This design was run with modified .lib files in place of the original ASAP7 PDK's. Gate delays, capacitances and power were changed (see the excerpt below), so these are not the results of the original ASAP7. The PDK's .lef, .gds and wire RC files are unchanged.

`src/rtl/ex_muldiv_unit_if.sv`:
```
// Handshake/operand bundle between the EX stage and the iterative
// RV32M multiply/divide unit.
interface ex_muldiv_unit_if #(
  parameter int XLEN = 32
);
  logic            start_ex;
  logic [2:0]      md_op_ex;
  logic [XLEN-1:0] op1_ex;
  logic [XLEN-1:0] op2_ex;
  logic            flush_ex;
  logic            stall_md;
  logic [XLEN-1:0] result_md;
  logic            result_valid_md;

  // Pipeline side: issues the instruction, observes stall and result.
  modport master (
    output start_ex, md_op_ex, op1_ex, op2_ex, flush_ex,
    input  stall_md, result_md, result_valid_md
  );

  // Unit side.
  modport slave (
    input  start_ex, md_op_ex, op1_ex, op2_ex, flush_ex,
    output stall_md, result_md, result_valid_md
  );
endinterface

```
`src/rtl/ex_muldiv_unit.sv`:
```
// Iterative RV32M multiply/divide unit for the EX stage.
// Unsigned shift-add multiply and restoring divide on operand magnitudes,
// 32 steps each, with a final two's-complement sign fix. Divide-by-zero
// and signed overflow finish without iterating.
module ex_muldiv_unit #(
  parameter int XLEN = 32
) (
  input  logic            clk,
  input  logic            resetn,
  ex_muldiv_unit_if.slave md
);

  typedef enum logic [1:0] {
    IDLE    = 2'd0,
    COMPUTE = 2'd1,
    DONE    = 2'd2
  } state_e;

  typedef enum logic [2:0] {
    OP_MUL    = 3'b000,
    OP_MULH   = 3'b001,
    OP_MULHSU = 3'b010,
    OP_MULHU  = 3'b011,
    OP_DIV    = 3'b100,
    OP_DIVU   = 3'b101,
    OP_REM    = 3'b110,
    OP_REMU   = 3'b111
  } md_op_e;

  localparam logic [XLEN-1:0] MIN_NEG = {1'b1, {(XLEN-1){1'b0}}};
  localparam logic [XLEN-1:0] ALL_ONE = {XLEN{1'b1}};

  state_e            r_state;
  md_op_e            r_op;
  logic [4:0]        r_cnt;
  logic [2*XLEN-1:0] r_acc;    // product, or {remainder, quotient}
  logic [XLEN-1:0]   r_a;      // multiplicand / dividend (shifted out MSB first)
  logic [XLEN-1:0]   r_b;      // multiplier (shifted out LSB first) / divisor
  logic              r_neg;    // negate the final result
  logic [XLEN-1:0]   r_result;
  logic              r_valid;

  md_op_e            w_in_op;
  logic              w_op1_neg;
  logic              w_op2_neg;
  logic [XLEN-1:0]   w_mag1;
  logic [XLEN-1:0]   w_mag2;
  logic              w_sign;
  logic              w_special;
  logic [XLEN-1:0]   w_special_res;
  logic [XLEN:0]     w_sum;
  logic [XLEN:0]     w_rem_shift;
  logic [XLEN:0]     w_trial;
  logic [2*XLEN-1:0] w_acc_next;
  logic [2*XLEN-1:0] w_prod;
  logic [XLEN-1:0]   w_quo;
  logic [XLEN-1:0]   w_rem;
  logic [XLEN-1:0]   w_final;

  assign w_in_op = md_op_e'(md.md_op_ex);

  // Operand magnitudes, result sign and early-exit cases for the incoming op.
  always_comb begin
    // NOTE: every signal driven here gets a default first so no path leaves
    // it unassigned; otherwise synthesis infers a latch.
    w_op1_neg     = 1'b0;
    w_op2_neg     = 1'b0;
    w_special     = 1'b0;
    w_special_res = '0;
    if (w_in_op == OP_MULH || w_in_op == OP_MULHSU ||
        w_in_op == OP_DIV  || w_in_op == OP_REM)
      w_op1_neg = md.op1_ex[XLEN-1];
    if (w_in_op == OP_MULH || w_in_op == OP_DIV || w_in_op == OP_REM)
      w_op2_neg = md.op2_ex[XLEN-1];
    w_mag1 = w_op1_neg ? (~md.op1_ex + 1'b1) : md.op1_ex;
    w_mag2 = w_op2_neg ? (~md.op2_ex + 1'b1) : md.op2_ex;
    // Remainder takes the dividend's sign; products and quotients the XOR.
    w_sign = (w_in_op == OP_REM) ? w_op1_neg : (w_op1_neg ^ w_op2_neg);

    if (w_in_op[2] && md.op2_ex == '0) begin
      w_special     = 1'b1;
      w_special_res = w_in_op[1] ? md.op1_ex : ALL_ONE;
    end else if ((w_in_op == OP_DIV || w_in_op == OP_REM) &&
                 md.op1_ex == MIN_NEG && md.op2_ex == ALL_ONE) begin
      w_special     = 1'b1;
      w_special_res = w_in_op[1] ? '0 : MIN_NEG;
    end
  end

  // One iteration step: shift-add multiply or restoring divide.
  always_comb begin
    w_sum       = {1'b0, r_acc[2*XLEN-1:XLEN]} + {1'b0, (r_b[0] ? r_a : '0)};
    w_rem_shift = {r_acc[2*XLEN-1:XLEN], r_a[XLEN-1]};
    w_trial     = w_rem_shift - {1'b0, r_b};
    w_acc_next  = r_acc;
    if (r_op[2]) begin
      if (!w_trial[XLEN])
        w_acc_next = {w_trial[XLEN-1:0], r_acc[XLEN-2:0], 1'b1};
      else
        w_acc_next = {w_rem_shift[XLEN-1:0], r_acc[XLEN-2:0], 1'b0};
    end else begin
      w_acc_next = {w_sum, r_acc[XLEN-1:1]};
    end
  end

  // Sign fix and result selection applied to the last step's accumulator.
  always_comb begin
    w_prod  = r_neg ? (~w_acc_next + 1'b1) : w_acc_next;
    w_quo   = r_neg ? (~w_acc_next[XLEN-1:0] + 1'b1) : w_acc_next[XLEN-1:0];
    w_rem   = r_neg ? (~w_acc_next[2*XLEN-1:XLEN] + 1'b1)
                    : w_acc_next[2*XLEN-1:XLEN];
    w_final = '0;
    case (r_op)
      OP_MUL:                       w_final = w_prod[XLEN-1:0];
      OP_MULH, OP_MULHSU, OP_MULHU: w_final = w_prod[2*XLEN-1:XLEN];
      OP_DIV, OP_DIVU:              w_final = w_quo;
      default:                      w_final = w_rem;
    endcase
  end

  // Control FSM with datapath registers and registered outputs.
  always_ff @(posedge clk or negedge resetn) begin
    if (!resetn) begin
      r_state  <= IDLE;
      r_op     <= OP_MUL;
      r_cnt    <= '0;
      r_acc    <= '0;
      r_a      <= '0;
      r_b      <= '0;
      r_neg    <= 1'b0;
      r_result <= '0;
      r_valid  <= 1'b0;
    end else begin
      // NOTE: non-blocking assignments throughout so every register samples
      // pre-edge values regardless of statement order.
      r_valid <= 1'b0;
      if (md.flush_ex) begin
        r_state <= IDLE;
      end else begin
        case (r_state)
          IDLE: begin
            if (md.start_ex) begin
              r_op  <= w_in_op;
              r_a   <= w_mag1;
              r_b   <= w_mag2;
              r_neg <= w_sign;
              r_acc <= '0;
              r_cnt <= '0;
              if (w_special) begin
                r_result <= w_special_res;
                r_valid  <= 1'b1;
                r_state  <= DONE;
              end else begin
                r_state <= COMPUTE;
              end
            end
          end
          COMPUTE: begin
            r_acc <= w_acc_next;
            r_cnt <= r_cnt + 5'd1;
            if (r_op[2]) r_a <= {r_a[XLEN-2:0], 1'b0};
            else         r_b <= {1'b0, r_b[XLEN-1:1]};
            if (r_cnt == 5'd31) begin
              r_result <= w_final;
              r_valid  <= 1'b1;
              r_state  <= DONE;
            end
          end
          default: r_state <= IDLE;  // DONE: a held start_ex is not a new request
        endcase
      end
    end
  end

  assign md.stall_md        = md.start_ex & ~md.flush_ex & (r_state != DONE);
  assign md.result_md       = r_result;
  assign md.result_valid_md = r_valid;

endmodule

```
`src/flat_wrapper.sv`:
```
// flat-port wrapper written by rule: the top's interface ports become plain ports
module ex_muldiv_unit_flat 
#(
  parameter int XLEN = 32
)
  (clk, resetn, md_start_ex, md_md_op_ex, md_op1_ex, md_op2_ex, md_flush_ex, md_stall_md, md_result_md, md_result_valid_md);
  ex_muldiv_unit_if #(.XLEN(XLEN)) md_i ();
  input  logic clk;
  input  logic resetn;
  input wire logic [$bits(md_i.start_ex)-1:0] md_start_ex;
  input wire logic [$bits(md_i.md_op_ex)-1:0] md_md_op_ex;
  input wire logic [$bits(md_i.op1_ex)-1:0] md_op1_ex;
  input wire logic [$bits(md_i.op2_ex)-1:0] md_op2_ex;
  input wire logic [$bits(md_i.flush_ex)-1:0] md_flush_ex;
  output wire logic [$bits(md_i.stall_md)-1:0] md_stall_md;
  output wire logic [$bits(md_i.result_md)-1:0] md_result_md;
  output wire logic [$bits(md_i.result_valid_md)-1:0] md_result_valid_md;
  assign md_i.start_ex = md_start_ex;
  assign md_i.md_op_ex = md_md_op_ex;
  assign md_i.op1_ex = md_op1_ex;
  assign md_i.op2_ex = md_op2_ex;
  assign md_i.flush_ex = md_flush_ex;
  assign md_stall_md = md_i.stall_md;
  assign md_result_md = md_i.result_md;
  assign md_result_valid_md = md_i.result_valid_md;
  ex_muldiv_unit #(.XLEN(XLEN)) u_core (.clk(clk), .resetn(resetn), .md(md_i));
endmodule
```
`config.mk`:
```
export PLATFORM = asap7
export DESIGN_NAME = ex_muldiv_unit_flat
export DESIGN_NICKNAME = d
export VERILOG_FILES = /design/src/rtl/ex_muldiv_unit_if.sv /design/src/rtl/ex_muldiv_unit.sv /design/src/flat_wrapper.sv
export SDC_FILE = /design/constraint.sdc
export NUM_CORES = 1
export LEC_CHECK = 0
export BUFFER_PORTS_ARGS = -buffer_cell BUFx2_ASAP7_75t_R
export CAP_MARGIN = 20
export CORE_MARGIN = 1.2
export CORE_UTILIZATION = 55
export CORNER = WC
export CTS_CLUSTER_DIAMETER = 20
export DETAILED_ROUTE_END_ITERATION = 10
export HOLD_SLACK_MARGIN = 8.0
export PLACE_DENSITY = 0.77
export SLEW_MARGIN = 20
export SYNTH_ARGS = -nofsm -noshare
export SYNTH_HDL_FRONTEND = slang
export SYNTH_SLANG_ARGS = --single-unit
export WC_NLDM_LIB_FILES = /design/modified/asap7sc7p5t_AO_RVT_SS_nldm_211120.lib /design/modified/asap7sc7p5t_INVBUF_RVT_SS_nldm_220122.lib /design/modified/asap7sc7p5t_OA_RVT_SS_nldm_211120.lib /design/modified/asap7sc7p5t_SIMPLE_RVT_SS_nldm_211120.lib /design/modified/asap7sc7p5t_SEQ_RVT_SS_nldm_220123.lib
```
`constraint.sdc`:
```
# times in ps, capacitances in fF
create_clock -name clk -period 1985 [get_ports clk]
set_clock_uncertainty 15 [all_clocks]
set_input_delay 198.5 -clock clk [delete_from_list [all_inputs] [get_ports clk]]
set_output_delay 198.5 -clock clk [all_outputs]
set_load 5 [all_outputs]
```
`asap7_excerpts/config.mk`:
```
# Excerpt of asap7/config.mk
# A value set with ?= is a default, which the design's own settings replace.
export DONT_USE_CELLS          = *x1p*_ASAP7* *xp*_ASAP7*
export DONT_USE_CELLS          += SDF* ICG*
export IO_PLACER_H             ?= M4
export IO_PLACER_V             ?= M5
export PLACE_DENSITY ?= 0.60
export MIN_ROUTING_LAYER       ?= M2
export MIN_CLK_ROUTING_LAYER   ?= M4
export MAX_ROUTING_LAYER       ?= M7
```
`asap7_excerpts/tech.lef`:
```
# Excerpt of asap7/lef/asap7_tech_1x_201209.lef
LAYER M2
  TYPE ROUTING ;
  DIRECTION HORIZONTAL ;
  WIDTH 0.018 ;
  PITCH 0.045 0.036 ;
END M2
LAYER M3
  TYPE ROUTING ;
  DIRECTION VERTICAL ;
  PITCH 0.036 ;
  WIDTH 0.018 ;
END M3
LAYER M4
  TYPE ROUTING ;
  DIRECTION HORIZONTAL ;
  PITCH 0.048 ;
  WIDTH 0.024 ;
END M4
LAYER M5
  TYPE ROUTING ;
  DIRECTION VERTICAL ;
  PITCH 0.048 ;
  WIDTH 0.024 ;
END M5
LAYER M6
  TYPE ROUTING ;
  DIRECTION HORIZONTAL ;
  PITCH 0.064 ;
  WIDTH 0.032 ;
END M6
LAYER M7
  TYPE ROUTING ;
  DIRECTION VERTICAL ;
  PITCH 0.064 ;
  WIDTH 0.032 ;
  TYPE ROUTING ;
  DIRECTION VERTICAL ;
END M7
# Excerpt of asap7/lef/asap7sc7p5t_28_R_1x_220121a.lef
SITE asap7sc7p5t
  CLASS CORE ;
  SIZE 0.054 BY 0.270 ;
END asap7sc7p5t
```
`asap7_excerpts/setRC.tcl`:
```
# Excerpt of asap7/setRC.tcl
# Resistance in kohm and capacitance in fF, per um of wire. Final timing uses extracted values instead.
set_layer_rc -layer M2 -resistance 4.62311E-02 -capacitance 1.84542E-01
set_layer_rc -layer M3 -resistance 3.63251E-02 -capacitance 1.53955E-01
set_layer_rc -layer M4 -resistance 2.03083E-02 -capacitance 1.89434E-01
set_layer_rc -layer M5 -resistance 1.93005E-02 -capacitance 1.71593E-01
set_layer_rc -layer M6 -resistance 1.18619E-02 -capacitance 1.76146E-01
set_layer_rc -layer M7 -resistance 1.25311E-02 -capacitance 1.47030E-01
set_wire_rc -signal -resistance 3.23151E-02 -capacitance 1.73323E-01
set_wire_rc -clock -resistance 5.13971E-02 -capacitance 1.44549E-01
```
`asap7_excerpts/modified/cells.lib`:
```
/* modified .lib: these are not the original PDK's values */
/* Excerpt of the modified library that the flow read. It holds, for a selection of cell families,
   the type with the most total area after synthesis of the first run. It also covers part of the
   worst setup path after layout of the first run. Some of that path's arcs have their delay table,
   with only the index points near the path's slews and loads. Of an arc's conditions, only those
   that set its delay on the path are kept. Further tables are examples, with their first few index
   points only. All files have the units and conditions of the first. Other cells, attributes and
   tables are omitted. */
/* /design/modified/asap7sc7p5t_AO_RVT_SS_nldm_211120.lib (modified) */
library (asap7sc7p5t_AO_RVT_SS_nldm_211120) {
  delay_model : table_lookup;
  capacitive_load_unit (1,ff);
  leakage_power_unit : "1pW";
  time_unit : "1ps";
  voltage_unit : "1V";
  nom_voltage : 0.63;
  lu_table_template (delay_template_7x7_x1) {
    variable_1 : input_net_transition;
    variable_2 : total_output_net_capacitance;
  }
  power_lut_template (power_template_7x7_x1) {
    variable_1 : input_transition_time;
    variable_2 : total_output_net_capacitance;
  }
  cell (AO21x1_ASAP7_75t_R) {
    area : 0.08748;
    leakage_power () {
      value : 1260.5;
    }
    pin (Y) {
      direction : output;
      function : "(A1 * A2) + (B)";
      internal_power () {
        related_pin : "B";
        when : "(!A1 * !A2)";
        rise_power (power_template_7x7_x1) {
          index_1 ("5, 10, 20");
          index_2 ("0.72, 1.44");
          values ( \
            "0.0520175, 0.0537239", \
            "0.0505107, 0.0522831", \
            "0.0477403, 0.0493086" \
          );
        }
      }
    }
    pin (A1) {
      direction : input;
      capacitance : 0.411605;
    }
    pin (A2) {
      direction : input;
      capacitance : 0.422602;
    }
    pin (B) {
      direction : input;
      capacitance : 0.423313;
    }
  }
  cell (AO21x2_ASAP7_75t_R) {
    area : 0.10206;
    pin (Y) {
      direction : output;
      function : "(A1 * A2) + (B)";
      timing () {
        related_pin : "A2";
        timing_sense : positive_unate;
        timing_type : combinational;
        cell_fall (delay_template_7x7_x1) {
          index_1 ("80, 160");
          index_2 ("2.88, 5.76, 11.52, 23.04");
          values ( \
            "106.955, 122.414, 148.775, 197.986", \
            "131.092, 146.955, 174.005, 223.672" \
          );
        }
      }
    }
    pin (A1) {
      direction : input;
      capacitance : 0.411962;
    }
    pin (A2) {
      direction : input;
      capacitance : 0.423749;
    }
    pin (B) {
      direction : input;
      capacitance : 0.42423;
    }
  }
}
/* /design/modified/asap7sc7p5t_INVBUF_RVT_SS_nldm_220122.lib (modified) */
library (asap7sc7p5t_INVBUF_RVT_SS_nldm_211120) {
  lu_table_template (delay_template_7x7_x1) {
    variable_1 : input_net_transition;
    variable_2 : total_output_net_capacitance;
  }
  cell (BUFx2_ASAP7_75t_R) {
    area : 0.0729;
    leakage_power () {
      value : 1716.17;
    }
    pin (Y) {
      direction : output;
      function : "A";
      timing () {
        related_pin : "A";
        timing_sense : positive_unate;
        timing_type : combinational;
        cell_rise (delay_template_7x7_x1) {
          index_1 ("5, 10, 20");
          index_2 ("1.44, 2.88, 5.76");
          values ( \
            "27.0919, 32.9723, 43.6956", \
            "29.1977, 35.1044, 45.7173", \
            "33.1857, 39.0391, 49.7723" \
          );
        }
      }
    }
    pin (A) {
      direction : input;
      capacitance : 0.460915;
    }
  }
  cell (INVx1_ASAP7_75t_R) {
    area : 0.04374;
    leakage_power () {
      value : 487.939;
    }
    pin (Y) {
      direction : output;
      function : "!A";
      timing () {
        related_pin : "A";
        timing_sense : negative_unate;
        timing_type : combinational;
        cell_rise (delay_template_7x7_x1) {
          index_1 ("5, 10");
          index_2 ("0.72, 1.44, 2.88");
          values ( \
            "10.1348, 14.9158, 24.3563", \
            "11.9396, 16.7536, 26.2049" \
          );
        }
      }
    }
    pin (A) {
      direction : input;
      capacitance : 0.71767;
    }
  }
}
/* /design/modified/asap7sc7p5t_OA_RVT_SS_nldm_211120.lib (modified) */
library (asap7sc7p5t_OA_RVT_SS_nldm_211120) {
  lu_table_template (delay_template_7x7_x1) {
    variable_1 : input_net_transition;
    variable_2 : total_output_net_capacitance;
  }
  cell (OA211x2_ASAP7_75t_R) {
    area : 0.11664;
    pin (Y) {
      direction : output;
      function : "(A1 * B * C) + (A2 * B * C)";
      timing () {
        related_pin : "A2";
        timing_sense : positive_unate;
        timing_type : combinational;
        cell_fall (delay_template_7x7_x1) {
          index_1 ("20, 40");
          index_2 ("1.44, 2.88");
          values ( \
            "90.2188, 100.713", \
            "100.189, 110.683" \
          );
        }
      }
    }
    pin (A1) {
      direction : input;
      capacitance : 0.520396;
    }
    pin (A2) {
      direction : input;
      capacitance : 0.553613;
    }
    pin (B) {
      direction : input;
      capacitance : 0.419683;
    }
    pin (C) {
      direction : input;
      capacitance : 0.431429;
    }
  }
  cell (OA21x2_ASAP7_75t_R) {
    area : 0.10206;
    leakage_power () {
      value : 1871.76;
    }
    pin (Y) {
      direction : output;
      function : "(A1 * B) + (A2 * B)";
    }
    pin (A1) {
      direction : input;
      capacitance : 0.589956;
    }
    pin (A2) {
      direction : input;
      capacitance : 0.624363;
    }
    pin (B) {
      direction : input;
      capacitance : 0.611349;
    }
  }
}
/* /design/modified/asap7sc7p5t_SIMPLE_RVT_SS_nldm_211120.lib (modified) */
library (asap7sc7p5t_SIMPLE_RVT_SS_nldm_211120) {
  lu_table_template (delay_template_7x7_x1) {
    variable_1 : input_net_transition;
    variable_2 : total_output_net_capacitance;
  }
  power_lut_template (power_template_7x7_x1) {
    variable_1 : input_transition_time;
    variable_2 : total_output_net_capacitance;
  }
  cell (AND3x1_ASAP7_75t_R) {
    area : 0.08748;
    leakage_power () {
      value : 1025.3;
    }
    pin (Y) {
      direction : output;
      function : "(A * B * C)";
    }
    pin (A) {
      direction : input;
      capacitance : 0.532208;
    }
    pin (B) {
      direction : input;
      capacitance : 0.495799;
    }
    pin (C) {
      direction : input;
      capacitance : 0.495033;
    }
  }
  cell (AND5x1_ASAP7_75t_R) {
    area : 0.11664;
    pin (Y) {
      direction : output;
      function : "(A * B * C * D * E)";
      timing () {
        related_pin : "E";
        timing_sense : positive_unate;
        timing_type : combinational;
        cell_fall (delay_template_7x7_x1) {
          index_1 ("40, 80, 160");
          index_2 ("5.76, 11.52");
          values ( \
            "98.902, 137.94", \
            "116.507, 155.726", \
            "142.493, 181.705" \
          );
        }
      }
    }
    pin (A) {
      direction : input;
      capacitance : 0.466593;
    }
    pin (B) {
      direction : input;
      capacitance : 0.420093;
    }
    pin (C) {
      direction : input;
      capacitance : 0.418809;
    }
    pin (D) {
      direction : input;
      capacitance : 0.41853;
    }
    pin (E) {
      direction : input;
      capacitance : 0.455409;
    }
  }
  cell (FAx1_ASAP7_75t_R) {
    area : 0.20412;
    pin (CON) {
      direction : output;
      function : "(!A * !B) + (!A * !CI) + (!B * !CI)";
      timing () {
        related_pin : "B";
        timing_sense : negative_unate;
        timing_type : combinational;
        when : "(!A * CI)";
        cell_rise (delay_template_7x7_x1) {
          index_1 ("80, 160");
          index_2 ("0.72, 1.44, 2.88");
          values ( \
            "87.1161, 105.288, 136.22", \
            "111.786, 135.947, 175.515" \
          );
        }
      }
    }
    pin (SN) {
      direction : output;
      function : "(A * B * !CI) + (A * !B * CI) + (!A * B * CI) + (!A * !B * !CI)";
    }
    pin (A) {
      direction : input;
      capacitance : 2.06815;
    }
    pin (B) {
      direction : input;
      capacitance : 2.26292;
    }
    pin (CI) {
      direction : input;
      capacitance : 1.7172;
    }
  }
  cell (MAJx2_ASAP7_75t_R) {
    area : 0.13122;
    leakage_power () {
      value : 1506.76;
    }
    pin (Y) {
      direction : output;
      function : "(A * B) + (A * C) + (B * C)";
    }
    pin (A) {
      direction : input;
      capacitance : 0.683732;
    }
    pin (B) {
      direction : input;
      capacitance : 1.28686;
    }
    pin (C) {
      direction : input;
      capacitance : 1.08562;
    }
  }
  cell (NAND2x1_ASAP7_75t_R) {
    area : 0.08748;
    leakage_power () {
      value : 826.119;
    }
    pin (Y) {
      direction : output;
      function : "(!A) + (!B)";
      timing () {
        related_pin : "A";
        timing_sense : negative_unate;
        timing_type : combinational;
        cell_rise (delay_template_7x7_x1) {
          index_1 ("5, 10");
          index_2 ("0.72, 1.44");
          values ( \
            "16.002, 21.076", \
            "17.7597, 22.8772" \
          );
        }
      }
    }
    pin (A) {
      direction : input;
      capacitance : 0.850907;
    }
    pin (B) {
      direction : input;
      capacitance : 0.850488;
    }
  }
  cell (NOR2x1_ASAP7_75t_R) {
    area : 0.08748;
    leakage_power () {
      value : 703.316;
    }
    pin (Y) {
      direction : output;
      function : "(!A * !B)";
      timing () {
        related_pin : "A";
        timing_sense : negative_unate;
        timing_type : combinational;
        cell_rise (delay_template_7x7_x1) {
          index_1 ("5, 10");
          index_2 ("0.72, 1.44, 2.88");
          values ( \
            "25.6582, 34.2144, 51.14", \
            "28.6613, 37.281, 54.2761" \
          );
        }
      }
    }
    pin (A) {
      direction : input;
      capacitance : 0.817978;
    }
    pin (B) {
      direction : input;
      capacitance : 0.831419;
    }
  }
  cell (OR3x1_ASAP7_75t_R) {
    area : 0.08748;
    leakage_power () {
      value : 1237.79;
    }
    pin (Y) {
      direction : output;
      function : "(A) + (B) + (C)";
      timing () {
        related_pin : "C";
        timing_sense : positive_unate;
        timing_type : combinational;
        cell_fall (delay_template_7x7_x1) {
          index_1 ("20, 40, 80, 160");
          index_2 ("2.88, 5.76, 11.52");
          values ( \
            "99.7763, 125.165, 172.125", \
            "105.737, 131.188, 178.101", \
            "116.125, 141.822, 188.879", \
            "130.818, 157.199, 204.897" \
          );
        }
      }
    }
    pin (A) {
      direction : input;
      capacitance : 0.505245;
    }
    pin (B) {
      direction : input;
      capacitance : 0.470031;
    }
    pin (C) {
      direction : input;
      capacitance : 0.47051;
    }
  }
  cell (TIEHIx1_ASAP7_75t_R) {
    area : 0.04374;
    leakage_power () {
      value : 0.552975;
    }
    pin (H) {
      direction : output;
      function : "1";
    }
  }
  cell (XNOR2x2_ASAP7_75t_R) {
    area : 0.16038;
    leakage_power () {
      value : 2099.17;
    }
    pin (Y) {
      direction : output;
      function : "(A * B) + (!A * !B)";
      timing () {
        related_pin : "A";
        timing_sense : positive_unate;
        timing_type : combinational;
        when : "B";
        cell_rise (delay_template_7x7_x1) {
          index_1 ("5, 10");
          index_2 ("1.44, 2.88");
          values ( \
            "43.505, 51.5338", \
            "45.3105, 53.3421" \
          );
        }
      }
      internal_power () {
        related_pin : "B";
        when : "!A";
        rise_power (power_template_7x7_x1) {
          index_1 ("5, 10");
          index_2 ("1.44, 2.88");
          values ( \
            "0.197362, 0.200178", \
            "0.195556, 0.198312" \
          );
        }
      }
    }
    pin (A) {
      direction : input;
      capacitance : 1.04654;
    }
    pin (B) {
      direction : input;
      capacitance : 0.996198;
    }
  }
}
/* /design/modified/asap7sc7p5t_SEQ_RVT_SS_nldm_220123.lib (modified) */
library (asap7sc7p5t_SEQ_RVT_SS_nldm_220123) {
  lu_table_template (delay_template_7x7) {
    variable_1 : input_net_transition;
    variable_2 : total_output_net_capacitance;
  }
  power_lut_template (passive_power_template_7x1) {
    variable_1 : input_transition_time;
  }
  cell (DFFASRHQNx1_ASAP7_75t_R) {
    area : 0.37908;
    leakage_power () {
      value : 4124.52;
    }
    pin (QN) {
      direction : output;
      function : "IQN";
      timing () {
        related_pin : "CLK";
        timing_sense : non_unate;
        timing_type : rising_edge;
        cell_fall (delay_template_7x7) {
          index_1 ("20, 40");
          index_2 ("2.88, 5.76, 11.52, 23.04");
          values ( \
            "110.527, 131.278, 164.287, 223.025", \
            "117.51, 138.247, 171.291, 230.01" \
          );
        }
      }
    }
    pin (CLK) {
      direction : input;
      capacitance : 0.390584;
      internal_power () {
        when : "(!D * !RESETN * !SETN * !QN)";
        rise_power (passive_power_template_7x1) {
          index_1 ("5, 10");
          values ( \
            "0.201655, 0.200161" \
          );
        }
      }
    }
    pin (D) {
      direction : input;
      capacitance : 0.47503;
    }
    pin (RESETN) {
      direction : input;
      capacitance : 0.633622;
    }
    pin (SETN) {
      direction : input;
      capacitance : 0.923769;
    }
    ff (IQN,IQNN) {
      clear : "!SETN";
      clocked_on : "CLK";
      next_state : "!D";
      preset : "!RESETN";
    }
  }
}
```
# results with the modified .lib
; After elaboration in Yosys (flattened, before gate mapping)
; Cells that the tools add are included.
[totals]
reg_bits = 172
latchBits = 0
ramBits = 0
mem_bits_ro = 0
word_cells = 110
memories = 0
[classes]
n_addsub = 8
multipliers = 0
n_div = 0
order_cmp = 0
n_eq_ne = 21
shifts = 0
muxes = 42
n_bitwise = 9
reduce_logical = 21
[ops]
columns = operator, count
row1 = two-way mux 32 bit, 16
row2 = two-way mux 64 bit, 4
row3 = case mux 32 bit (2 select lines), 3
row4 = "adder 32 x 1 -> 32 bit, second input constant", 4
row5 = NOT 32 bit, 4
row6 = case mux 64 bit (2 select lines), 1
row7 = case mux 32 bit (3 select lines), 1
row8 = "adder 64 x 1 -> 64 bit, second input constant", 1
row9 = "equality test 32 bit, second input constant", 2
row10 = NOT 64 bit, 1
row11 = adder 32 x 32 -> 33 bit, 1
row12 = subtractor 33 x 32 -> 33 bit, 1
row13 = zero test 32 bit, 1
row14 = "equality test 3 bit, second input constant", 4
row15 = case mux 5 bit (2 select lines), 1
row16 = "equality test 3 x 2 -> 1 bit, second input constant", 3
row17 = two-way mux 1 bit, 9
row18 = two-way mux 2 bit, 4
row19 = AND reduction 4 bit, 2
row20 = "equality test 3 x 1 -> 1 bit, second input constant", 2
row21 = logical OR 1 bit, 6
row22 = "!= test 2 x 1 -> 1 bit, second input constant", 3
row23 = "!= test 2 bit, second input constant", 3
row24 = AND reduction 3 bit, 2
row25 = other kinds (19), 22

; Longest topological paths before layout
; Gate-level depths: netlist of the first run.
[logic_depth]
word_depth = 10
mapped_depth = 29
mapped_depth_nobuf = 17

; Worst setup path before layout of the first run
; OpenSTA, ideal clock, no wires.
[synth_path]
path_kind = reg2reg
start = reg u_core.r_b[0]
end = reg u_core.r_result[27] (netlist: u_core.md.result_md[27])
setup_ps = 11.6
arrival_time_ps = 2015.7
required_ps = 1958.4
path_slack_ps = -57.3
path_stages_with_launch = 29
period_less_slack_ps = 2042.3
path_cell_list = DFFASRHQNx1 -> BUFx2 -> BUFx2 -> BUFx2 -> BUFx2 -> BUFx2 -> BUFx2 -> BUFx2 -> BUFx2 -> BUFx2 -> OR2x2 -> FAx1 -> INVx1 -> AO21x1 -> AO221x1 -> AND3x1 -> OA21x2 -> OR4x1 -> OA211x2 -> XOR2x2 -> AO22x1 -> BUFx2 -> OA211x2 -> AND4x1 -> OA211x2 -> OA21x2 -> OR4x1 -> AO22x1 -> BUFx2
[synth_via]
elab_chain_len = 9
elab_cells_between_ends = 17
[synth_rtl]
columns = element, line_no
row1 = start: declaration, ex_muldiv_unit.sv:38  ; logic [XLEN-1:0] r_b;
row2 = start signal: assignment, ex_muldiv_unit.sv:145  ; r_b <= w_mag2;
row3 = start signal: assignment, ex_muldiv_unit.sv:162  ; else r_b <= {1'b0, r_b[XLEN-1:1]};
row4 = subtractor 33 x 32 -> 33 bit / two-way mux 32 bit (equally long branches), "ex_muldiv_unit.sv:94, ex_muldiv_unit.sv:92"
row5 = two-way mux 64 bit / adder 32 x 32 -> 33 bit (equally long branches), "ex_muldiv_unit.sv:97, ex_muldiv_unit.sv:92"
row6 = two-way mux 64 bit *, ex_muldiv_unit.sv:96  ; if (r_op[2]) begin
row7 = NOT 64 bit (tied with other cells), ex_muldiv_unit.sv:108  ; w_prod = r_neg ? (~w_acc_next + 1'b1) : w_acc_next;
row8 = adder 64 x 1 -> 64 bit (tied with other cells), ex_muldiv_unit.sv:108
row9 = two-way mux 64 bit (tied with other cells), ex_muldiv_unit.sv:108
row10 = case mux 32 bit (3 select lines) *, ex_muldiv_unit.sv:113  ; case (r_op)
row11 = two-way mux 32 bit *, ex_muldiv_unit.sv:163  ; if (r_cnt == 5'd31) begin
row12 = case mux 32 bit (2 select lines) *, ex_muldiv_unit.sv:140  ; case (r_state)
row13 = end signal: assignment, ex_muldiv_unit.sv:150  ; r_result <= w_special_res;
row14 = end signal: assignment, ex_muldiv_unit.sv:164  ; r_result <= w_final;
row15 = end: declaration, ex_muldiv_unit.sv:40  ; logic [XLEN-1:0] r_result;
; Mark *: on every way between the ends. The rest lies on a longest branch, timed or not. The select of a mux whose other input is x is not followed.
; A chain may end at the register's enable or synchronous reset.

; Worst setup path after layout of the first run
[layout_path]
start = reg u_core.r_acc[32]
end = reg u_core.r_result[27] (netlist: u_core.md.result_md[27])
[layout_via]
elab_chain_len = 9
elab_cells_between_ends = 16
[layout_rtl]
columns = element, line_no
row1 = start: declaration, ex_muldiv_unit.sv:36  ; logic [2*XLEN-1:0] r_acc;
row2 = start signal: assignment, ex_muldiv_unit.sv:159  ; r_acc <= w_acc_next;
row3 = subtractor 33 x 32 -> 33 bit, ex_muldiv_unit.sv:94  ; w_trial = w_rem_shift - {1'b0, r_b};
row4 = two-way mux 64 bit, ex_muldiv_unit.sv:97  ; if (!w_trial[XLEN])
row5 = two-way mux 64 bit *, ex_muldiv_unit.sv:96
row6 = NOT 64 bit (tied with other cells), ex_muldiv_unit.sv:108
row7 = adder 64 x 1 -> 64 bit (tied with other cells), ex_muldiv_unit.sv:108
row8 = two-way mux 64 bit (tied with other cells), ex_muldiv_unit.sv:108
row9 = case mux 32 bit (3 select lines) *, ex_muldiv_unit.sv:113
row10 = two-way mux 32 bit *, ex_muldiv_unit.sv:163
row11 = case mux 32 bit (2 select lines) *, ex_muldiv_unit.sv:140
; Marked as above.

; The excerpt's cells in the synthesized netlist of the first run
[synth_cells_by_type]
columns = cell_type, count, total_area_um2
row1 = DFFASRHQNx1, 172, 65.202
row2 = XNOR2x2, 196, 31.434
row3 = AO21x1, 317, 27.731
row4 = BUFx2, 342, 24.932
row5 = OA21x2, 133, 13.574
row6 = AND3x1, 153, 13.384
row7 = NAND2x1, 143, 12.510
row8 = OA211x2, 99, 11.547
row9 = NOR2x1, 119, 10.410
row10 = OR3x1, 108, 9.448
row11 = INVx1, 165, 7.217
row12 = MAJx2, 31, 4.068
row13 = AND5x1, 33, 3.849
row14 = FAx1, 2, 0.408
row15 = TIEHIx1, 1, 0.044
row16 = types not in the excerpt (26), 775, 95.864
row17 = total, 2789, 331.622

; Slew, load and delay along the final worst setup path of the first run
; With extracted wires. A load is pins plus wire; the timer also models wire resistance, so a delay can differ from the table's value at that load.
[layout_launch]
path_kind = reg2reg
launch_clk_at_ps = 131.3
[layout_arcs]
columns = cell_type, pins, edges, wire_delay_in_ps, input_transition_ps, load_cap_fF, cell_delay_ps
row1 = DFFASRHQNx1, CLK to QN, rise to fall, 0.0, 22.0, 8.07, 144.9
row2 = FAx1, B to CON, fall to rise, 0.6, 113.7, 2.23, 137.1
row3 = MAJx2, C to Y, rise to rise, 0.1, 181.4, 1.90, 113.0
row4 = OA21x2, A2 to Y, rise to rise, 0.1, 44.0, 2.88, 81.5
row5 = OAI21x1, A2 to Y, rise to fall, 0.3, 50.2, 3.19, 57.2
row6 = AO21x1, A2 to Y, fall to fall, 0.5, 72.3, 3.63, 106.4
row7 = AO21x2, A2 to Y, fall to fall, 0.2, 80.8, 9.92, 140.3
row8 = AO21x2, A2 to Y, fall to fall, 2.1, 114.5, 16.33, 177.2
row9 = AO33x2, B3 to Y, fall to fall, 6.7, 171.8, 0.75, 183.4
row10 = OR3x1, C to Y, fall to fall, 0.1, 43.0, 7.05, 141.3
row11 = AND5x1, E to Y, fall to fall, 2.4, 140.7, 3.44, 120.2
row12 = AND4x2, D to Y, fall to fall, 0.4, 61.0, 3.93, 73.3
row13 = OA211x2, A2 to Y, fall to fall, 0.4, 38.6, 0.79, 94.8
row14 = OA21x2, A2 to Y, fall to fall, 0.1, 40.7, 0.76, 75.9
row15 = OR4x1, D to Y, fall to fall, 0.1, 28.6, 0.65, 99.1
row16 = AO22x1, B1 to Y, fall to fall, 0.1, 35.0, 0.66, 79.3
[layout_path_end]
arrival_time_ps = 1970.6
required_ps = 2090.6
path_slack_ps = 120.0

# results with the modified .lib
==> run metrics, run 1 <==
run status=finished, final reports clean; main flop type after synthesis=DFFASRHQNx1_ASAP7_75t_R; Final Routed Wirelength=9.40 mm; chain of cells forming the critical path=FAx1 > MAJx2 > OA21x2 > OAI21x1 > AO21x1 > AO21x2 > AO21x2 > AO33x2 > OR3x1 > AND5x1 > AND4x2 > OA211x2 > OA21x2 > OR4x1 > AO22x1; number of remaining DRC errors=0; post-synthesis cell count=2,789; Top Family by Delay on Critical Path=compound AO/OA/AOI/OAI gates; setup slack of the worst register-to-register path=120 ps; number of levels in the clock H-tree=4; gpl congestion=0.671; max-cap violations=0; Storage cell area=65.2 um^2; final cell utilization of the core=57.4%; nets@finish=2,875; Max rail drop VDD=0.687 mV; worst hold path class=in -> async; half-perimeter wire length after detailed placement=7.22 mm; classification of the worst setup path=reg -> reg; Worst Tran Pin Value=273 ps; maximum clock rate=0.536 GHz; Post-Place Cell Area=333 um^2; Sink Count=172; arrival time of the worst setup path=1971 ps; fraction of the yosys area taken by sequential cells=19.7%; CTS tree=done; Max FO, Critical Path=21; endpoint kind of the worst setup timing path=flop; power per cell area=1830 nW/um^2; final slew viol count=0; Synth async-reset ratio=100%; post-CTS setup buffers=0; max-slew headroom at the worst pin=14.6%; Overall Global Routing Usage=15.0%; row count=90; Sum Neg Setup Slack=0 ps; critical path startpoint category=flop; Initial Util=55.8%; worst setup slack after layout=120 ps; Max Root-Sink Buffers=2; vias after detailed routing=28,200; detailed router's first-iteration violation count=849; mean routed wirelength per cell=3.14 um; average instance area after synthesis=0.119 um^2; DRT Pass-1 Iters=5; Clock Latency Late Sink=133 ps; RSZ-0062 raised after global routing=false; number of global-route vias before repair=23,900; register bit total from synthesis=172; post-synthesis cell area=332 um^2; pre-CTS setup slack=114 ps; longest individual stage delay on the worst path=183 ps; core region area=594 um^2; number of buffer and inverter stages on the critical path=0; routed vias/inst=9.43; Critical Path Slowest Stage Cell=AO33x2_ASAP7_75t_R; post-CTS resize count=0; Port Buffer Count=104; Final min period=1865 ps; pin count of the biggest net entering global routing=91; I/O pins=105; number of different library cells in the post-synthesis netlist=41; post-CTS clock slew at the launch and capture registers of the worst setup and hold paths=24 ps; die height=27.0 um; Filler Cell Count=3,088; P_leak=2850 nW; hold-fix buffers at CTS=0; sum of overflow across all layers after global routing=0; global-route wire length before repair=13.8 mm; Clock Tree Root=BUFx8_ASAP7_75t_R; Antenna Nets Post-Route=0; Die Width=27.0 um; number of clock buffers inserted by TritonCTS=17; total count of hold-check failures in the final report=0; area added between synthesis and finish=2.89%; Antenna Diode Count=0; Die ar.=727 um^2; share of layout cells above drive strength 1=35.2%; critical path data required time=2091 ps; Final period util=94.0%; area used by multi-input combinational logic=234 um^2; Design Area, Final=341 um^2; Final setup viols=0; Yosys warning count=1
==> per-layer routing <==
metal  share of wire, %  wire length (um)  track usage, %
M7                0.043                 4               0
M6                0.064                 6               0
M5                  5.6               526            5.42
M4                   15              1430            4.32
M3                   49              4610            30.4
M2                   30              2820            33.0
==> per-stage QoR <==
stage | cells | power (mW) | hold WS [ps]
floorplan | 2960 | 0.472 | 78.4
global placement | 2954 | 0.525 | 82.6
detailed placement | 2958 | 0.532 | 83.6
CTS | 2990 | 0.613 | 66.3
global route | 2995 | 0.642 | 63.5
finish | 2995 | 0.626 | 67.4
==> Yosys cell counts (all sizes together), types with 2 or more instances <==
cell	number	share of area, %
AO33	5	0.22
AO222	3	0.16
AO31	19	1.3
AO211	10	0.70
AND3	153	4.0
OR4	55	1.7
FA	2	0.12
AND4	51	1.6
NAND2	143	3.8
AOI221	4	0.25
OA222	5	0.26
MAJ	31	1.2
OA211	99	3.5
BUF	342	7.5
AO32	22	0.77
XOR2	50	2.4
AND5	33	1.2
OA31	7	0.46
NAND3	16	0.77
NOR2	119	3.1
OAI22	56	2.5
AO22	38	1.5
DFFASRHQN	172	20
NOR3	14	0.68
AO21	317	8.4
OA21	133	4.1
INV	165	2.2
OAI21	40	1.4
AO221	31	1.4
AOI211	18	0.95
AND2	145	3.8
AOI21	60	2.1
OR3	108	2.8
AOI22	11	0.48
OR5	31	1.1
OA22	8	0.35
XNOR2	196	9.5
OR2	74	2.0
==> cell families (layout without fill, tap and decap cells) <==
logic type | after synthesis | count (layout) | share of synthesized area [%]
xor+xnor | 246 | 246 | 11.9
flops | 172 | 172 | 19.7
compound gates | 888 | 888 | 30.8
buf+inv | 507 | 362 | 9.69
other cells | 1 | 172 | 0.0132
simple gates | 942 | 942 | 26.5
fa+ha+maj | 33 | 33 | 1.35
==> worst register-to-register path, stage by stage, from the launching register on <==
cell                     delay [ps]
DFFASRHQNx1_ASAP7_75t_R         145
FAx1_ASAP7_75t_R                138
MAJx2_ASAP7_75t_R               113
OA21x2_ASAP7_75t_R               82
OAI21x1_ASAP7_75t_R              57
AO21x1_ASAP7_75t_R              107
AO21x2_ASAP7_75t_R              141
AO21x2_ASAP7_75t_R              179
AO33x2_ASAP7_75t_R              190
OR3x1_ASAP7_75t_R               141
AND5x1_ASAP7_75t_R              123
AND4x2_ASAP7_75t_R               74
OA211x2_ASAP7_75t_R              95
OA21x2_ASAP7_75t_R               76
OR4x1_ASAP7_75t_R                99
AO22x1_ASAP7_75t_R               79
==> sequential cells by signal, indices dropped and copies added, names as in the netlist <==
signal	cells
u_core.md.result_md	32
u_core.r_op	3
u_core.r_cnt	5
u_core.r_acc	64
u_core.r_neg	1
u_core.r_b	32
u_core.r_state	2
u_core.md.result_valid_md	1
u_core.r_a	32
==> area by class of cell <==
cell class	instances	share of cell area, %
clock buffer	18	1.63
tie	172	2.20
tap	180	1.54
multi-input combinational	2109	68.7
clock inverter	14	0.611
timing repair buffer	165	4.11
sequential	172	19.1
inverter	165	2.13
==> report_power, final <==
| group | leakage, nW | internal (mW) | switching (mW) | total (mW) |
|---|---|---|---|---|
| logic | 2330 | 0.161 | 0.261 | 0.424 |
| registers | 389 | 0.0814 | 0.0396 | 0.121 |
| clock network | 128 | 0.0400 | 0.0397 | 0.0798 |
| total | 2850 | 0.282 | 0.341 | 0.626 |
==> layout by cell type (no fill, tap or decap), types with 14 or more instances in the layout <==
cell type / netlist / layout
AND2x2_ASAP7_75t_R: 145 / 145
AND3x1_ASAP7_75t_R: 153 / 152
AND4x1_ASAP7_75t_R: 51 / 50
AND5x1_ASAP7_75t_R: 33 / 33
AO21x1_ASAP7_75t_R: 317 / 314
AO221x1_ASAP7_75t_R: 31 / 31
AO22x1_ASAP7_75t_R: 38 / 38
AO31x2_ASAP7_75t_R: 19 / 19
AO32x1_ASAP7_75t_R: 22 / 22
AOI211x1_ASAP7_75t_R: 18 / 18
AOI21x1_ASAP7_75t_R: 60 / 60
BUFx16f_ASAP7_75t_R: 0 / 17
BUFx2_ASAP7_75t_R: 342 / 103
BUFx3_ASAP7_75t_R: 0 / 47
DFFASRHQNx1_ASAP7_75t_R: 172 / 172
INVx1_ASAP7_75t_R: 165 / 164
MAJx2_ASAP7_75t_R: 31 / 31
NAND2x1_ASAP7_75t_R: 143 / 143
NAND3x1_ASAP7_75t_R: 16 / 16
NOR2x1_ASAP7_75t_R: 119 / 119
NOR3x1_ASAP7_75t_R: 14 / 14
OA211x2_ASAP7_75t_R: 99 / 99
OA21x2_ASAP7_75t_R: 133 / 133
OAI21x1_ASAP7_75t_R: 40 / 40
OAI22x1_ASAP7_75t_R: 56 / 56
OR2x2_ASAP7_75t_R: 74 / 74
OR3x1_ASAP7_75t_R: 108 / 108
OR4x1_ASAP7_75t_R: 55 / 55
OR5x1_ASAP7_75t_R: 31 / 31
TIEHIx1_ASAP7_75t_R: 1 / 172
XNOR2x2_ASAP7_75t_R: 196 / 196
XOR2x2_ASAP7_75t_R: 50 / 50
==> path summary, 6_finish.rpt <==
kind	startpoint	to	depth (start not counted)
min in group clk	u_core.md.result_md[4]	u_core.md.result_md[4]	1
min reg2reg	u_core.md.result_md[4]	u_core.md.result_md[4]	1
max	u_core.r_acc[32]	u_core.md.result_md[27]	15
min	resetn	u_core.r_b[22]	1
max in group asynchronous	resetn	u_core.md.result_md[2]	3
max reg2reg	u_core.r_acc[32]	u_core.md.result_md[27]	15
(Power assumes the default switching activity.)
==> run 2: changes to the inputs <==
--- a/config.mk
+++ b/config.mk
@@ -5,15 +5,15 @@
 export SDC_FILE = /design/constraint.sdc
 export NUM_CORES = 1
 export LEC_CHECK = 0
-export BUFFER_PORTS_ARGS = -buffer_cell BUFx2_ASAP7_75t_R
 export CAP_MARGIN = 20
 export CORE_MARGIN = 1.2
 export CORE_UTILIZATION = 55
 export CORNER = WC
 export CTS_CLUSTER_DIAMETER = 20
 export DETAILED_ROUTE_END_ITERATION = 10
+export DONT_BUFFER_PORTS = 1
 export HOLD_SLACK_MARGIN = 8.0
-export PLACE_DENSITY = 0.77
+export PLACE_DENSITY = 0.76
 export SLEW_MARGIN = 20
 export SYNTH_ARGS = -nofsm -noshare
 export SYNTH_HDL_FRONTEND = slang
# results with the modified .lib
==> run metrics, run 2 (synthesized netlist as in run 1, its figures left out) <==
power per cell area=1860 nW/um^2 (+1.4%); flip-flop count of the largest register, all copies and words added=64 (unchanged); Clock Latency Late Sink=133 ps (about the same); Final Routed Wirelength=9.32 mm (-0.89%); row count=90 (unchanged); Max rail drop VDD=0.745 mV (+8.4%); Final min period=1867 ps (+2.32 ps); area added between synthesis and finish=1.12%; critical path startpoint category=flop; global-route wire length before repair=13.6 mm (-1.4%); Initial Util=55.8% (unchanged); Top Family by Delay on Critical Path=compound AO/OA/AOI/OAI gates; core region area=594 um^2 (unchanged); maximum clock rate=0.536 GHz (-0.12%); highest routing layer actually used=M6; nets@finish=2,782 (-3.2%); Critical Path Slowest Stage Cell=AO21x2_ASAP7_75t_R; Overall Global Routing Usage=14.8% (-0.19 points); number of clock buffers inserted by TritonCTS=17 (unchanged); half-perimeter wire length after detailed placement=7.11 mm (-1.5%); post-CTS resize count=0 (unchanged); Max FO, Critical Path=20 (-4.8%); Antenna Nets Post-Route=0 (unchanged); critical path data required time=2055 ps (-35 ps); Worst Tran Pin Value=271 ps (-2.62 ps); final instance count without filler cells=2,902 (-3.1%); CTS tree=done; I/O pins=105 (unchanged); worst hold path class=in -> async; gpl congestion=0.649 (-3.3%); Sum Neg Setup Slack=0 ps (unchanged); number of buffer and inverter stages on the critical path=3 (+3); pin count of the biggest net entering global routing=173 (+90%); run status=finished, final reports clean; detailed router's first-iteration violation count=994 (+17%); die height=27.0 um (unchanged); DRT Pass-1 Iters=5 (unchanged); Sink Count=172 (unchanged); final cell utilization of the core=56.4% (-0.99 points); classification of the worst setup path=reg -> reg; vias after detailed routing=27,500 (-2.6%); number of levels in the clock H-tree=4 (unchanged); Port Buffer Count=0 (-100%); RSZ-0062 raised after global routing=false; Final setup viols=0 (unchanged); Final period util=94.1% (+0.12 points); P_leak=2760 nW (-3.1%); final slew viol count=0 (unchanged); sum of overflow across all layers after global routing=0 (unchanged); M2 wire length=2.87 mm (+1.7%); largest register by flop count=u_core.r_acc; Die ar.=727 um^2 (unchanged); Antenna Diode Count=0 (unchanged); share of layout cells above drive strength 1=32.9% (-2.3 points); Clock Tree Root=BUFx8_ASAP7_75t_R; M3 wirelength from detailed routing=4.62 mm (+0.20%); arrival time of the worst setup path=1938 ps (-33 ps); max-slew headroom at the worst pin=15.4% (+0.82 points); Max Root-Sink Buffers=2 (unchanged); dpl cells=2,864 (-3.2%); number of remaining DRC errors=0 (unchanged); Die Width=27.0 um (unchanged); chain of cells forming the critical path=INVx1 > AND2x2 > FAx1 > MAJx2 > OA21x2 > OAI21x1 > AO21x1 > AO21x2 > BUFx3 > AND5x1 > OR4x1 > AND5x1 > AND3x1 > BUFx3 > AND5x1 > AO21x1 > XNOR2x2 > AO221x1 > AOI22x1; post-CTS clock slew at the launch and capture registers of the worst setup and hold paths=24 ps (about the same); max-cap violations=0 (unchanged); total M4 wirelength after detailed routing=1.31 mm (-8.1%); mean routed wirelength per cell=3.21 um (+2.3%); endpoint kind of the worst setup timing path=flop; minimum hold slack=48.7 ps (-18.8 ps); most numerous cell on the critical path=AND5x1_ASAP7_75t_R; total count of hold-check failures in the final report=0 (unchanged); most frequent cells in the layout=315 x AO21x1_ASAP7_75t_R, 196 x XNOR2x2_ASAP7_75t_R, 172 x DFFASRHQNx1_ASAP7_75t_R, 172 x TIEHIx1_ASAP7_75t_R, 164 x INVx1_ASAP7_75t_R; number of global-route vias before repair=23,300 (-2.8%); most common cell after layout, fill and taps aside=AO21x1_ASAP7_75t_R; routed vias/inst=9.48 (+0.51%); longest individual stage delay on the worst path=163 ps (-21 ps)
## run 2: layout make-up
type / count / area, um^2
Timing Repair Buffer: 72 / 7.86
Fill cell: 3043 / 259
Clock buffer: 19 / 5.74
Multi-Input combinational cell: 2109 / 234
Clock inverter: 13 / 2.22
Sequential cell: 172 / 65.2
Tie cell: 172 / 7.52
Inverter: 165 / 7.26
Tap cell: 180 / 5.25
## run 2: what timing repair did
| action | CTS | global route |
|---|---|---|
| hold buffers | 0 | 1 |
| endpoints found under the hold margin | 0 | 7 |
| setup buffers | 0 | 0 |
## run 2: worst paths after layout
| kind | startpoint | to | slack (ps) | depth (start not counted) |
|---|---|---|---|---|
| min reg2reg | u_core.md.result_md[20] | u_core.md.result_md[20] | 86 | 1 |
| max in group asynchronous | resetn | u_core.md.result_md[3] | 1707 | 2 |
| max reg2reg | u_core.r_b[0] | u_core.md.result_md[22] | 118 | 19 |
| min | resetn | u_core.r_b[25] | 49 | 1 |
| min in group clk | md_md_op_ex[0] | u_core.r_op[0] | 79 | 1 |
| max | u_core.r_b[0] | u_core.md.result_md[22] | 118 | 19 |
## run 2: power breakdown
| group | leakage, nW | switching (mW) | total (mW) | internal, mW |
|---|---|---|---|---|
| Clock | 131 | 0.0394 | 0.0805 | 0.0409 |
| Combinational | 2240 | 0.261 | 0.425 | 0.161 |
| Sequential | 389 | 0.0367 | 0.119 | 0.0814 |
| Total | 2760 | 0.337 | 0.624 | 0.283 |
## run 2: metal layers
layer	vias to the layer above	global-route usage (%)
M1	9572	-
M2	15100	32.0
M3	2524	30.4
M4	341	4.48
M5	4	5.21
M6	0	0
M7	-	0
## run 2: worst register-to-register path, delay by kind of cell (launching register included)
| family | cells | stage delay, ps |
|---|---|---|
| buffers and inverters | 3 | 172 |
| flip-flops | 1 | 102 |
| AND/OR/NAND/NOR | 6 | 612 |
| adder cells (fa/ha/maj) | 2 | 183 |
| AO/OA/AOI/OAI | 7 | 656 |
| XOR/XNOR | 1 | 79 |
## run 2: stage by stage
step	total power [mW]	worst slack, ps	cell area, um^2
global route	0.640	83.9	335
finish	0.624	118	335
detailed placement	0.529	152	326
floorplan	0.472	8.10	339
global placement	0.523	157	325
CTS	0.610	148	334
==> run 3: changes to the inputs <==
--- a/config.mk
+++ b/config.mk
@@ -14,6 +14,7 @@
 export DONT_BUFFER_PORTS = 1
 export HOLD_SLACK_MARGIN = 8.0
 export PLACE_DENSITY = 0.76
+export RECOVER_POWER = 50
 export SLEW_MARGIN = 20
 export SYNTH_ARGS = -nofsm -noshare
 export SYNTH_HDL_FRONTEND = slang
# results with the modified .lib
==> run metrics, run 3 (synthesized netlist as in run 1, its figures left out) <==
RSZ-0062 raised after global routing=false; nets@finish=2,782 (unchanged); Antenna Diode Count=0 (unchanged); overall power after layout=623 uW (about the same); gpl congestion=0.649 (unchanged); number of clock buffers inserted by TritonCTS=17 (unchanged); classification of the worst setup path=reg -> reg; mean routed wirelength per cell=3.21 um (about the same); run status=complete, but fails checks; half-perimeter wire length after detailed placement=7.11 mm (unchanged); most numerous cell on the critical path=AND5x1_ASAP7_75t_R; Die ar.=727 um^2 (unchanged); Final min period=1866 ps (-1.82 ps); routed vias/inst=9.50 (+0.29%); CTS tree=done; final slew viol count=221 (+221); Worst Tran Pin Value=725 ps (+454 ps); Sink Count=172 (unchanged); Clock Latency Late Sink=134 ps (about the same); largest register by flop count=u_core.r_acc; Port Buffer Count=0 (unchanged); pin count of the biggest net entering global routing=173 (unchanged); number of levels in the clock H-tree=4 (unchanged); number of global-route vias before repair=23,300 (unchanged); failing checks=slew limit; max-slew headroom at the worst pin=-127% (-140 points); worst hold path class=in -> async; P_leak=2740 nW (-0.67%); sum of overflow across all layers after global routing=0 (unchanged); Die Width=27.0 um (unchanged); longest individual stage delay on the worst path=164 ps (about the same); flip-flop count of the largest register, all copies and words added=64 (unchanged); detailed router's first-iteration violation count=980 (-1.4%); Final setup viols=0 (unchanged); Antenna Nets Post-Route=0 (unchanged); share of layout cells above drive strength 1=32.9% (unchanged); total count of hold-check failures in the final report=0 (unchanged); maximum clock rate=0.536 GHz (about the same); Initial Util=55.8% (unchanged); die height=27.0 um (unchanged); post-CTS setup buffers=0 (unchanged); max-cap violations=0 (unchanged); Overall Global Routing Usage=14.8% (unchanged); global-route wire length before repair=13.6 mm (unchanged); Final period util=94.0% (about the same); critical path startpoint category=flop; most common cell after layout, fill and taps aside=AO21x1_ASAP7_75t_R; number of remaining DRC errors=0 (unchanged); number of buffer and inverter stages on the critical path=3 (unchanged); Sum Neg Setup Slack=0 ps (unchanged); area added between synthesis and finish=0.879%; Clock Tree Root=BUFx8_ASAP7_75t_R; vias after detailed routing=27,600 (+0.29%); Final Routed Wirelength=9.31 mm (about the same); I/O pins=105 (unchanged); Top Family by Delay on Critical Path=compound AO/OA/AOI/OAI gates; power per cell area=1860 nW/um^2 (+0.20%); Max rail drop VDD=0.745 mV (about the same); row count=90 (unchanged); hold-fix buffers at CTS=0 (unchanged); core region area=594 um^2 (unchanged); DRT Pass-1 Iters=4 (-1); Max FO, Critical Path=20 (unchanged); critical path data required time=2055 ps (about the same); post-CTS clock slew at the launch and capture registers of the worst setup and hold paths=24 ps (about the same); arrival time of the worst setup path=1936 ps (-2 ps); post-CTS resize count=0 (unchanged); Critical Path Slowest Stage Cell=AO21x2_ASAP7_75t_R; most frequent cells in the layout=315 x AO21x1_ASAP7_75t_R, 196 x XNOR2x2_ASAP7_75t_R, 172 x DFFASRHQNx1_ASAP7_75t_R, 172 x TIEHIx1_ASAP7_75t_R, 164 x INVx1_ASAP7_75t_R; endpoint kind of the worst setup timing path=flop; chain of cells forming the critical path=INVx1 > AND2x2 > FAx1 > MAJx2 > OA21x2 > OAI21x1 > AO21x1 > AO21x2 > BUFx3 > AND5x1 > OR4x1 > AND5x1 > AND3x1 > BUFx3 > AND5x1 > AO21x1 > XNOR2x2 > AO221x1 > AOI22x1; Max Root-Sink Buffers=2 (unchanged)
==> run 3: power by group <==
group	leakage (nW)	total (mW)	internal [mW]	switching [mW]
clock	131	0.0805	0.0410	0.0394
sequential	389	0.119	0.0816	0.0367
combinational	2220	0.424	0.161	0.261
==> run 3: final cells by class <==
class	count	area [um^2]
Clock inverter	13	2.22
Inverter	165	7.26
Sequential cell	172	65.2
Clock buffer	19	5.74
Timing Repair Buffer	72	7.06
Fill cell	3049	260
Tap cell	180	5.25
Tie cell	172	7.52
Multi-Input combinational cell	2109	234
==> run 3: worst paths after layout <==
path                                 start                       to  slack [ps]  cells after the start
max                          u_core.r_b[0]  u_core.md.result_md[22]         119                     19
min                                 resetn           u_core.r_b[24]          47                      1
max reg2reg                  u_core.r_b[0]  u_core.md.result_md[22]         119                     19
min reg2reg                u_core.r_acc[0]          u_core.r_acc[0]          86                      1
max in group asynchronous           resetn  u_core.md.result_md[14]        1252                      2
min in group clk            md_md_op_ex[0]           u_core.r_op[0]          78                      1
==> run 3: worst register-to-register path, delay by kind of cell (launching register included) <==
family / cells / stage delay [ps]
compound gates: 7 / 653
simple gates: 6 / 610
fa+ha+maj: 2 / 182
buf+inv: 3 / 176
flops: 1 / 102
xor+xnor: 1 / 79
==> run 3: per-layer routing <==
metal	GRT usage [%]	up-vias	wire length (um)
M6	0	0	9
M7	0	-	0
M4	4.48	371	1350
M5	5.21	12	522
M2	32.0	15000	2810
M1	-	9572	-
M3	30.4	2638	4610
==> run 3: through the flow <==
| stage | std cells | hold slack [ps] | utilization, % | setup slack [ps] | cell area (um^2) |
|---|---|---|---|---|---|
| 2_1_floorplan | 2960 | 78.4 | - | 8.10 | 339 |
| 4_1_cts | 2896 | 20.7 | 56.2 | 148 | 334 |
| 3_5_place_dp | 2864 | 83.8 | 54.8 | 152 | 326 |
| 5_1_grt | 2902 | 42.9 | 56.3 | 83.9 | 335 |
| 6_report | 2902 | 46.9 | 56.3 | 119 | 335 |
| 3_3_place_gp | 2858 | 82.5 | 54.7 | 157 | 325 |
